`src/rtl/sprite_vram_scheduler.sv`:
```
// sprite_vram_scheduler: shares one single-port sprite VRAM between the
// scan-out read path and a buffered host write port. Display reads win
// every cycle the pixel is inside the sprite window; the buffered host
// write slips into the next cycle the window is not hit.
module sprite_vram_scheduler #(
    parameter int SPRITE_W   = 32,
    parameter int SPRITE_H   = 32,
    parameter int ADDR_WIDTH = 10,
    parameter int DATA_WIDTH = 8,
    parameter int X_WIDTH    = 11,
    parameter int Y_WIDTH    = 10,
    parameter int SX_INIT    = 400,
    parameter int SY_INIT    = 300
) (
    input  logic                  clk,
    input  logic                  reset,
    input  logic [X_WIDTH-1:0]    pixel_x,
    input  logic [Y_WIDTH-1:0]    pixel_y,
    input  logic                  video_enable,
    input  logic                  frame_start,
    input  logic                  pos_load,
    input  logic [X_WIDTH-1:0]    pos_x,
    input  logic [Y_WIDTH-1:0]    pos_y,
    input  logic                  wr_valid,
    output logic                  wr_ready,
    input  logic [ADDR_WIDTH-1:0] wr_addr,
    input  logic [DATA_WIDTH-1:0] wr_data,
    output logic                  wr_done,
    output logic [ADDR_WIDTH-1:0] mem_addr,
    output logic                  mem_we,
    output logic [DATA_WIDTH-1:0] mem_wdata,
    output logic                  sprite_hit
);

    // column offset occupies the low bits of the address, row offset the rest
    localparam int XB = $clog2(SPRITE_W);
    localparam int YB = ADDR_WIDTH - XB;

    typedef enum logic {IDLE, PEND} state_t;

    state_t                  state, state_d;
    logic [X_WIDTH-1:0]      sx, shadow_x;
    logic [Y_WIDTH-1:0]      sy, shadow_y;
    logic [ADDR_WIDTH-1:0]   buf_addr;
    logic [DATA_WIDTH-1:0]   buf_data;
    logic                    hit, hit_d1;
    logic                    capture, issue;
    logic [X_WIDTH:0]        x_end;
    logic [Y_WIDTH:0]        y_end;
    logic [XB-1:0]           off_x;
    logic [YB-1:0]           off_y;
    logic [ADDR_WIDTH-1:0]   rd_addr;

    // one extra bit on the window end so sx+SPRITE_W cannot wrap to a small value
    assign x_end = {1'b0, sx} + (X_WIDTH+1)'(SPRITE_W);
    assign y_end = {1'b0, sy} + (Y_WIDTH+1)'(SPRITE_H);

    assign hit = video_enable
              && ({1'b0, pixel_x} >= {1'b0, sx}) && ({1'b0, pixel_x} < x_end)
              && ({1'b0, pixel_y} >= {1'b0, sy}) && ({1'b0, pixel_y} < y_end);

    // offsets only need the bits that survive truncation to ADDR_WIDTH
    assign off_x   = pixel_x[XB-1:0] - sx[XB-1:0];
    assign off_y   = pixel_y[YB-1:0] - sy[YB-1:0];
    assign rd_addr = {off_y, off_x};

    // sprite origin: shadow follows pos_load, active origin only moves at frame_start
    always_ff @(posedge clk or posedge reset) begin
        if (reset) begin
            sx       <= X_WIDTH'(SX_INIT);
            sy       <= Y_WIDTH'(SY_INIT);
            shadow_x <= X_WIDTH'(SX_INIT);
            shadow_y <= Y_WIDTH'(SY_INIT);
        end else if (pos_load && frame_start) begin
            sx       <= pos_x;
            sy       <= pos_y;
            shadow_x <= pos_x;
            shadow_y <= pos_y;
        end else if (pos_load) begin
            shadow_x <= pos_x;
            shadow_y <= pos_y;
        end else if (frame_start) begin
            sx <= shadow_x;
            sy <= shadow_y;
        end
    end

    // write FSM state register
    always_ff @(posedge clk or posedge reset) begin
        if (reset) state <= IDLE;
        else       state <= state_d;
    end

    // write FSM: accept one request in IDLE, issue it on the first non-hit cycle
    always_comb begin
        state_d  = state;
        wr_ready = 1'b0;
        capture  = 1'b0;
        issue    = 1'b0;
        case (state)
            IDLE: begin
                wr_ready = 1'b1;
                if (wr_valid) begin
                    capture = 1'b1;
                    state_d = PEND;
                end
            end
            PEND: begin
                if (!hit) begin
                    issue   = 1'b1;
                    state_d = IDLE;
                end
            end
            default: state_d = IDLE;
        endcase
    end

    // VRAM port: display read has priority, otherwise the pending write, otherwise hold
    always_ff @(posedge clk or posedge reset) begin
        if (reset) begin
            mem_addr   <= '0;
            mem_we     <= 1'b0;
            mem_wdata  <= '0;
            wr_done    <= 1'b0;
            hit_d1     <= 1'b0;
            sprite_hit <= 1'b0;
            buf_addr   <= '0;
            buf_data   <= '0;
        end else begin
            if (capture) begin
                buf_addr <= wr_addr;
                buf_data <= wr_data;
            end
            hit_d1     <= hit;
            sprite_hit <= hit_d1;
            wr_done    <= issue;
            if (hit) begin
                mem_addr <= rd_addr;
                mem_we   <= 1'b0;
            end else if (issue) begin
                mem_addr  <= buf_addr;
                mem_wdata <= buf_data;
                mem_we    <= 1'b1;
            end else begin
                mem_we <= 1'b0;
            end
        end
    end

endmodule
```
`config.mk`:
```
export PLATFORM = ihp-sg13g2
export DESIGN_NAME = sprite_vram_scheduler
export DESIGN_NICKNAME = d
export VERILOG_FILES = /design/src/rtl/sprite_vram_scheduler.sv
export SDC_FILE = /design/constraint.sdc
export NUM_CORES = 1
export LEC_CHECK = 0
export BUFFER_PORTS_ARGS = -buffer_cell sg13g2_buf_4
export CORE_UTILIZATION = 30
export DETAILED_ROUTE_END_ITERATION = 10
export GPL_TIMING_DRIVEN = 0
export PLACE_DENSITY_LB_ADDON = 0.3
export SYNTH_ARGS = -nofsm -noshare
export SYNTH_HDL_FRONTEND = slang
export SYNTH_SLANG_ARGS = --single-unit
export TNS_END_PERCENT = 1
```
`constraint.sdc`:
```
create_clock -name clk -period 4.29 [get_ports clk]
set_clock_uncertainty 0.15 [all_clocks]
set_input_delay 0.858 -clock clk [delete_from_list [all_inputs] [get_ports clk]]
set_output_delay 0.858 -clock clk [all_outputs]
set_load 0.05 [all_outputs]
```
# Word level (Yosys, flattened, before mapping)
# Cells that the tools add are included.
dict set report totals {
  input_bits 66
  word_cells 55
  ff_bits 83
  output_inout_bits 22
}
dict set report classes {
  addsub 4
  n_eq_ne 1
  muxes 21
  bitwise_logic 2
  n_lt_le_gt_ge 4
  n_reduce_logical 10
}
# operator count
set op_table {}
lappend op_table {{2-to-1 mux 10 bit} 7}
lappend op_table {{2-to-1 mux 11 bit} 5}
lappend op_table {{adder 11 x 6 -> 12 bit, second input constant} 1}
lappend op_table {{less-than comparator 11 x 12 -> 1 bit} 1}
lappend op_table {{adder 10 x 6 -> 11 bit, second input constant} 1}
lappend op_table {{greater-or-equal comparator 11 bit} 1}
lappend op_table {{less-than comparator 10 x 11 -> 1 bit} 1}
lappend op_table {{greater-or-equal comparator 10 bit} 1}
lappend op_table {{subtractor 5 bit} 2}
lappend op_table {{2-to-1 mux 1 bit} 8}
lappend op_table {{nonzero test 2 bit} 3}
lappend op_table {{logical AND 1 bit} 5}
lappend op_table {{AND reduction 2 bit} 2}
lappend op_table {{inequality test 2 x 1 -> 1 bit, second input constant} 1}
lappend op_table {{inverter 1 bit} 2}
lappend op_table {{one-hot mux 1 bit (2 select lines)} 1}

# Logic depth before layout (Yosys ltp)
# Gate-level depths: netlist (run 1).
dict set report logic_depth {
  word_depth 9
  depth_mapped 11
  mapped_depth_nobuf 8
}

# Worst setup path after synthesis (run 1)
# No wires, ideal clock.
dict set report synth_path {
  path_kind {input to register}
  startpoint {input pixel_x[9]}
  endpoint {register mem_addr[0]}
  setup_ps 118
  path_buffers 2
  arrival_time_ps 2165
  stages 10
  path_slack_ps 1857
  t_required_ps 4022
  cell_sequence {nor2b_1 > a21o_1 > a221oi_1 > or4_1 > a221oi_1 > nor2b_2 > buf_8 > nand3_1 > buf_4 > mux2_1}
}
dict set report synth_via {
  elab_chain_cells 8
  word_cells_on_any_way 10
  classes_between {2 x order compare; 3 x mux; 5 x reduce/logical}
}
# item line_no
set synth_rtl {}
lappend synth_rtl {{start, declared} 17} ;# input logic [X_WIDTH-1:0] pixel_x,
lappend synth_rtl {{greater-or-equal comparator 11 bit} 59} ;# && ({1'b0, pixel_x} >= {1'b0, sx}) && ({1'b0, pixel_x} < x_end)
lappend synth_rtl {{logical AND 1 bit} 59}
lappend synth_rtl {{logical AND 1 bit (*)} 59}
lappend synth_rtl {{logical AND 1 bit (*) (2 in a row)} 60} ;# && ({1'b0, pixel_y} >= {1'b0, sy}) && ({1'b0, pixel_y} < y_end);
lappend synth_rtl {{2-to-1 mux 1 bit} 109} ;# if (!hit) begin
lappend synth_rtl {{2-to-1 mux 1 bit} 100} ;# case (state)
lappend synth_rtl {{nonzero test 2 bit (no line)} --}
lappend synth_rtl {{end signal, assigned} 138} ;# mem_addr <= rd_addr;
lappend synth_rtl {{end signal, assigned} 141} ;# mem_addr <= buf_addr;
lappend synth_rtl {{end, declared} 29} ;# output logic [ADDR_WIDTH-1:0] mem_addr,
# Every way passes the cells marked *; elsewhere a longest branch is shown, timed or not.
# A chain may end at the register's enable or synchronous reset.

# Final worst setup path (run 1)
dict set report layout_path {
  startpoint {input pixel_x[9]}
  endpoint {register mem_addr[2]}
}
# Same word-level chain as after synthesis.

==> impl_metrics.yaml, run 1 <==
yosys:
  synth.distinct_cells: 33
  syn-num-nets: 492
  syn-cell-area_um2: 7980
  synth_warnings: 1
  syn_avg_cell_area_um2: 18.7
  ys_seq_elements: 82
  yosysSeqAreaShare: 0.503
  ys.flop_type: "dfrbpq_1"
  postSynthCellCount: 426
timing:
  timing.final.crit_share: 0.667
  fanout_violations: 1
  finalSetupViolCount: 0
  slew_headroom: 0.889
  tightestPinTransition_ns: 0.278
  min_period_ns: 2.86
  finalHoldViolCount: 0
  fmax_ghz: 0.349
  finalSetupTns_ns: 0
  setup_ws_ns: 1.43
  rsz0062_at_grt: "false"
  report.final.slew_viol_count: 0
critical_path:
  r2r_cells: 14
  crit_family: "simple AND/OR/NAND/NOR gates"
  slowest_delay_ns: 0.23
  crit_slowest_cell: "or4_1"
  path_max_fanout: 8
  crit_arrival_ns: 2.90
  crit_cells: 13
  critPathBufInv: 5
  critPathLaunchType: "primary input"
  end_kind: "flip-flop"
  path_class: "in -> reg"
  crit_chain: "buf_4 -> nor2b_1 -> a21o_1 -> a221oi_1 -> or4_1 -> a221oi_1 -> nor2b_2 -> buf_8 -> buf_1 -> nand3_1 -> buf_4 -> buf_1 -> mux2_1"
  critPathRequiredTime_ns: 4.33
outcome:
  violations: "fanout limit"
  status: "finished with violations"
drt:
  antenna_left: 0
  drc: 0
  wl_metal3_um: 8130
  post_drt_wl_per_cell_um: 30.2
  dr.pass1.iters: 4
  vias_per_cell: 6.13
  wl_metal4_um: 378
  drt-metal2-wl_um: 8780
  finalWirelength_um: 17300
  vias: 3509
  drtIter0Drc: 111
place:
  dp_hpwl_um: 13800
  place_ws_ns: 1.14
  gp_congestion: 0.486
  dp.cells: 541
  io_buffers: 84
clock_network:
  worst_skew_pair.late_latency_ns: 0.31
  root_buffer: "buf_8"
  path_clk_slew_ns: 0.03
  hold_buffers: 0
  cts_tree: "done"
  numCtsBuffers: 17
  cts_sinks: 82
  cts_setup_buffers: 0
  clockBufferDepth: 2
  cts_resized: 0
  h-tree-depth: 4
final_layout:
  fin_cells: 572
  final_nets: 626
  layout-drive-gt1-share: 0.205
  area_growth_pct: 28.4
  insertedDiodeCount: 0
grt:
  grtUsageTotal: 0.0615
  grt_start_max_net_pins: 17
  grt-ovfl-total: 0
  grt_pass1_wl_um: 26600
  grt_pass1_vias: 3848
  grt_antenna_before_repair: 0
floorplan:
  pin_count: 88
  taps: 0
  die_h_um: 198
  core_um2: 25800
  die-area_um2: 39200
  start_util: 0.309
  die_w_um: 198
  row_count: 42
power:
  power_leakage_nw: 1050
  p_total_mw: 2.62
  irDropWorstVdd_v: 0.00245
  cellPowerDensity_nw_per_um2: 256
run:
  cap_violations: 0
min_path:
  min_path_type: "reg -> reg"
  min_path_cells: 0
registers in the layout, indices dropped and copies added, names as in the netlist:
| name | count |
|---|---|
| mem_wdata | 8 |
| buf_addr | 10 |
| buf_data | 8 |
| shadow_x | 11 |
| mem_we | 1 |
| sy | 10 |
| shadow_y | 10 |
| mem_addr | 10 |
| sx | 11 |
| sprite_hit | 1 |
| hit_d1 | 1 |
| state | 1 |
worst register-to-register path: cells and delay by family (launching register included):
family          cells  stage delay (ns)
simple gates        4             0.82
buf+inv             6             0.77
compound gates      3             0.41
flops               1             0.18
mux                 1             0.18
report_power, final:
part	internal, mW	switching (mW)
sequential	1.19	0.0514
clock	0.569	0.262
combinational	0.257	0.290
cell usage after synthesis (12+ instances only):
| library cell | number | area share |
|---|---|---|
| dfrbpq_1 | 82 | 0.50 |
| nor2b_1 | 14 | 0.016 |
| buf_1 | 17 | 0.015 |
| mux2_1 | 75 | 0.17 |
| a21oi_1 | 16 | 0.018 |
| and2_1 | 12 | 0.014 |
| o21ai_1 | 34 | 0.039 |
| nand3_1 | 16 | 0.018 |
| nand2_1 | 21 | 0.019 |
| nor2_1 | 18 | 0.016 |
| inv_1 | 23 | 0.016 |
final timing paths:
kind | startpoint | to | slack (ns)
worst max-delay path | pixel_x[9] | mem_addr[2] | 1.43
worst min-delay path | hit_d1 | sprite_hit | 0.05
worst max register to register | sy[5] | mem_addr[2] | 1.65
worst min register to register | hit_d1 | sprite_hit | 0.05
max in group asynchronous | reset | shadow_x[7] | 2.53
min in group asynchronous | reset | sy[5] | 0.86
cells in the final DEF (no fill, tap or decap):
cell type / n
buf_16: 16
nor2b_1: 14
xor2_1: 8
dfrbpq_1: 82
nand2b_1: 11
nor2_2: 1
a221oi_1: 7
or4_1: 1
buf_1: 48
a21oi_1: 16
or2_1: 6
a21o_1: 6
buf_4: 87
inv_1: 37
buf_2: 2
a21oi_2: 1
nor4_1: 1
nor2b_2: 1
a22oi_1: 11
nor2_1: 18
nor3_1: 2
o21ai_1: 34
and3_1: 3
buf_8: 6
nand3_1: 16
nand4_1: 11
nor3_2: 1
nand3b_1: 3
or3_1: 1
and2_1: 12
nand2_1: 21
nand2_2: 2
mux2_1: 75
xnor2_1: 11
cells by family after synthesis:
group / after synthesis / synth area share
AOI/OAI and AO/OA: 75 / 0.0959
xor gates and xnor gates: 19 / 0.0346
buffers and inverters: 50 / 0.0537
DFF: 82 / 0.503
muxes: 75 / 0.171
and+or+nand+nor: 125 / 0.142
area by class of cell:
type,instances,area (um^2)
buffer,27,303
clock buffer,17,749
clock inverter,14,76.2
fill,1615,15600
inverter,23,125
multi-input combinational,294,3530
sequential,82,4020
timing repair buffer,115,1440
metal layers:
metal | share of wire | vias up | GRT usage
Metal2 | 0.51 | 1604 | 0.146
Metal5 | 0 | - | 0
Metal4 | 0.022 | 0 | 0
Metal3 | 0.47 | 71 | 0.104
Metal1 | - | 1834 | -
per-stage QoR:
stage                     instance area [um^2]  utilization  hold slack (ns)
after CTS                                10200        0.397           0.0493
after floorplan                           7980            -           0.0336
after detailed placement                  9420        0.365           0.0413
after global routing                     10200        0.397           0.0602
after global placement                    9200        0.356           0.0390
final                                    10200        0.397           0.0470
Note: power is estimated with default switching activity, not from simulation.
==> run 2, diff against run 1 <==
- clock period: 4.29 -> 2.4 ns (I/O delays scaled with it)
==> run 2 against run 1 <==
Compared with the run above: the run still ends with fanout limit unresolved; die area stayed put; non-clock buffer count is 4 higher; utilization is 0.25 points higher; sequential cell count stayed put; design area is 0.64% higher; critical path type is now reg -> reg; critical endpoint unchanged.
==> impl_metrics.yaml, run 2 (synthesized netlist as in run 1, its figures left out) <==
outcome:
  status: "finished with violations"
  violations: "fanout limit"
critical_path:
  end_kind: "flip-flop"
  r2r_cells: 14
  path_class: "reg -> reg"
  crit_arrival_ns: 2.27
  critPathRequiredTime_ns: 2.44
  critPathBufInv: 6
  r2r-end: "mem_addr[2]"
  crit_family: "buffers and inverters"
  slowest_delay_ns: 0.21
  crit_chain: "buf_8 -> buf_1 -> nand3b_1 -> nor2_2 -> a21oi_1 -> nor3_2 -> nand4_1 -> buf_4 -> a21oi_2 -> buf_1 -> nand3_1 -> buf_4 -> buf_4 -> mux2_1"
  rr_startpoint: "sx[6]"
  critPathLaunchType: "flip-flop"
  r2r_setup_slack_ns: 0.17
  timing.critical_path.mode_cell: "buf_4"
  path_max_fanout: 8
  crit_slowest_cell: "nand3b_1"
place:
  gp_congestion: 0.486
  dp_hpwl_um: 13800
  io_buffers: 84
timing:
  fmax_ghz: 0.448
  report.final.slew_viol_count: 0
  finalSetupTns_ns: 0
  finalSetupViolCount: 0
  timing.final.crit_share: 0.930
  fanout_violations: 1
  slew_headroom: 0.889
  tightestPinTransition_ns: 0.277
  rsz0062_at_grt: "false"
  min_period_ns: 2.23
  finalHoldViolCount: 0
grt:
  grtUsageTotal: 0.0616
  grt_start_max_net_pins: 17
  grt_pass1_vias: 3848
  grt_pass1_wl_um: 26600
  grt_antenna_before_repair: 0
  grt-ovfl-total: 0
drt:
  antenna_left: 0
  drc: 0
  drtIter0Drc: 125
  post_drt_wl_per_cell_um: 30.1
  finalWirelength_um: 17300
  vias_per_cell: 6.14
  dr.pass1.iters: 4
  vias: 3534
power:
  clkPwrFrac: 0.316
  irDropWorstVdd_v: 0.00438
  power_switching_share: 0.230
  p_seq_frac: 0.473
  p_sw_mw: 1.08
  p_int_mw: 3.62
  combPwrFrac: 0.210
  power_leakage_nw: 1040
  cellPowerDensity_nw_per_um2: 456
  p_total_mw: 4.70
min_path:
  worst_hold_path.endpoint: "sprite_hit"
  min_path_cells: 0
  hp-start: "hit_d1"
  min_path_type: "reg -> reg"
final_layout:
  final_nets: 630
  final_common_cell: "buf_4"
  post-route-util: 0.399
  reg_top3: "shadow_x: 11 flops, sx: 11 flops"
  area_growth_pct: 29.3
  insertedDiodeCount: 0
  layout_common_cells: "92 x buf_4, 82 x dfrbpq_1, 75 x mux2_1, 47 x buf_1, 37 x inv_1"
  layout-drive-gt1-share: 0.212
clock_network:
  root_buffer: "buf_8"
  numCtsBuffers: 17
  cts_sinks: 82
  cts_tree: "done"
  worst_skew_pair.late_latency_ns: 0.31
  h-tree-depth: 4
  path_clk_slew_ns: 0.03
  clockBufferDepth: 2
floorplan:
  die-area_um2: 39200
  start_util: 0.309
  die_w_um: 198
  core_um2: 25800
  pin_count: 88
  die_h_um: 198
  row_count: 42
  taps: 0
run:
  cap_violations: 0
run 2: final cells by class:
type / count / area (um^2)
clock buffer: 17 / 749
clock inverter: 14 / 76.2
multi-input combinational: 294 / 3530
fill: 1619 / 15500
inverter: 23 / 125
timing repair buffer: 119 / 1510
sequential: 82 / 4020
buffer: 27 / 303
run 2: metrics by stage:
step	cells	cell area [um^2]	hold slack [ns]	setup WS (ns)
floorplan	426	7980	0.0336	0.141
global placement	510	9200	0.0390	-0.496
detailed placement	541	9420	0.0413	-0.377
CTS	574	10300	0.0493	0.00899
global route	576	10300	0.0602	0.00840
finish	576	10300	0.0470	0.167
run 2: per-layer routing:
metal | wire length, um | part of all wire | global-route usage | vias to the layer above
Metal5 | 0 | 0 | 0 | -
Metal4 | 410 | 0.024 | 0 | 0
Metal3 | 8140 | 0.47 | 0.104 | 71
Metal2 | 8780 | 0.51 | 0.146 | 1621
Metal1 | - | - | - | 1842
run 2: what timing repair did:
item,in CTS,in global routing
resized for setup,1,5
setup buffers,2,2
pin swaps,2,2
setup endpoints to repair,8,10
hold buffers,0,0
run 2: how the worst max path moves through the flow:
stage / start / end / slack [ns] / cells after the start
after floorplan: reset / buf_addr[0] / 0.14 / 1
after global placement: reset / buf_data[1] / -0.50 / 2
after detailed placement: pixel_y[1] / mem_addr[2] / -0.38 / 13
after CTS: sy[5] / mem_addr[2] / 0.009 / 15
after global routing: sy[5] / mem_addr[1] / 0.008 / 15
final: sx[6] / mem_addr[2] / 0.17 / 14
run 2: power groups by stage:
stage / logic [mW] / registers [mW] / clock network [mW]
after floorplan: 0.476 / 2.39 / 0
after global placement: 0.953 / 2.24 / 0
after detailed placement: 0.987 / 2.24 / 0
after CTS: 0.995 / 2.23 / 1.51
after global routing: 1.07 / 2.24 / 1.58
final: 0.988 / 2.22 / 1.49
==> run 3, diff against run 2 <==
- CAP_MARGIN: default -> 0
- clock period: 2.4 -> 2.5 ns (I/O delays scaled with it)
==> run 3 against run 2 <==
Compared with the run above: the flow still finishes with violations (fanout limit); register-to-register slack about the same; clock power shrank 4%; sequential share of layout area increased by 0.12 points; routed wire length about the same.
==> impl_metrics.yaml, run 3 (synthesized netlist as in run 1, its figures left out) <==
final_layout:
  reg_top3: "shadow_x: 11 flops, sx: 11 flops"
  fin_cells: 574
  insertedDiodeCount: 0
  final_common_cell: "buf_4"
  area_growth_pct: 28.9
  layout_common_cells: "89 x buf_4, 82 x dfrbpq_1, 75 x mux2_1, 46 x buf_1, 37 x inv_1"
  layout-drive-gt1-share: 0.211
  final_nets: 628
  post-route-util: 0.398
  n_fill_cell: 1615
clock_network:
  h-tree-depth: 4
  cts_sinks: 82
  numCtsBuffers: 17
  root_buffer: "buf_8"
  clockBufferDepth: 2
  path_clk_slew_ns: 0.03
  cts_tree: "done"
  worst_skew_pair.late_latency_ns: 0.31
timing:
  rsz0062_at_grt: "false"
  timing.final.crit_share: 0.929
  min_period_ns: 2.32
  fanout_violations: 1
  finalSetupTns_ns: 0
  finalHoldViolCount: 0
  fmax_ghz: 0.430
  report.final.slew_viol_count: 0
  slew_headroom: 0.890
  finalSetupViolCount: 0
  tightestPinTransition_ns: 0.277
drt:
  antenna_left: 0
  drtIter0Drc: 119
  drc: 0
  dr.pass1.iters: 4
  post_drt_wl_per_cell_um: 30.2
  vias: 3520
  finalWirelength_um: 17300
  vias_per_cell: 6.13
power:
  irDropWorstVdd_v: 0.00420
  power_leakage_nw: 1040
  cellPowerDensity_nw_per_um2: 438
critical_path:
  critPathLaunchType: "flip-flop"
  path_class: "reg -> reg"
  crit_arrival_ns: 2.36
  crit_slowest_cell: "nand4_1"
  crit_family: "simple AND/OR/NAND/NOR gates"
  r2r_setup_slack_ns: 0.18
  slowest_delay_ns: 0.26
  critPathRequiredTime_ns: 2.54
  path_max_fanout: 8
  critPathBufInv: 5
  crit_chain: "buf_8 -> buf_1 -> nand3b_1 -> nor2_2 -> a21oi_1 -> nor3_2 -> nand4_1 -> a21oi_2 -> buf_1 -> nand3_1 -> buf_4 -> buf_4 -> mux2_1"
  end_kind: "flip-flop"
  crit_cells: 13
  r2r_cells: 13
floorplan:
  die-area_um2: 39200
  die_h_um: 198
  die_w_um: 198
  pin_count: 88
  row_count: 42
  start_util: 0.309
  taps: 0
  core_um2: 25800
grt:
  grt_use_metal3: 0.104
  metal2_usage: 0.146
  grtUsageTotal: 0.0616
  grt_antenna_before_repair: 0
  grt_pass1_wl_um: 26600
  grt-ovfl-total: 0
  grt_start_max_net_pins: 17
  grt_use_metal4: 0
  grt_pass1_vias: 3848
  grt.busiest_layer: "Metal2"
place:
  io_buffers: 84
  gp_congestion: 0.486
  dp_hpwl_um: 13800
  dp.cells: 541
outcome:
  status: "finished with violations"
  violations: "fanout limit"
min_path:
  min_path_type: "reg -> reg"
  min_path_cells: 0
run:
  cap_violations: 0
-- run 3: where the power goes --
group | switching (mW) | internal [mW]
Sequential | 0.0881 | 2.05
Combinational | 0.498 | 0.444
Clock | 0.450 | 0.976
Total | 1.04 | 3.47
-- run 3: area by class of cell --
class / count / area (um^2) / area share
plain buffers: 27 / 303 / 0.0295
clock buffers: 17 / 749 / 0.0729
clock inverters: 14 / 76.2 / 0.00741
inverters: 23 / 125 / 0.0122
multi-input cells: 294 / 3530 / 0.344
flip-flops and latches: 82 / 4020 / 0.391
repair buffers: 117 / 1480 / 0.144
-- run 3: metrics by stage --
step | instance area, um^2 | hold slack, ns | power (mW) | setup WS [ns]
2_1_floorplan | 7980 | 0.0336 | 2.76 | 0.221
3_3_place_gp | 9200 | 0.0390 | 3.07 | -0.416
3_5_place_dp | 9420 | 0.0413 | 3.10 | -0.297
4_1_cts | 10300 | 0.0493 | 4.54 | 0.0240
5_1_grt | 10300 | 0.0602 | 4.69 | 0.0330
6_report | 10300 | 0.0470 | 4.50 | 0.177
-- run 3: metal layers --
layer   up-vias  routed length (um)  share of wire
Metal2     1601                8810           0.51
Metal3       81                8120           0.47
Metal4        0                 388          0.022
Metal5        -                   0              0
Metal1     1838                   -              -
-- run 3: worst paths after layout --
path / end / startpoint
setup / recovery: mem_addr[2] / sx[6]
hold / removal: sprite_hit / hit_d1
setup reg to reg: mem_addr[2] / sx[6]
hold reg to reg: sprite_hit / hit_d1
max in group asynchronous: shadow_y[2] / reset
min in group asynchronous: sy[5] / reset
-- run 3: timing repair --
action	4_1_cts	5_1_grt
pin swaps	1	1
resized for setup	0	4
setup buffers	2	0
hold buffers	0	0
setup endpoints to repair	8	8
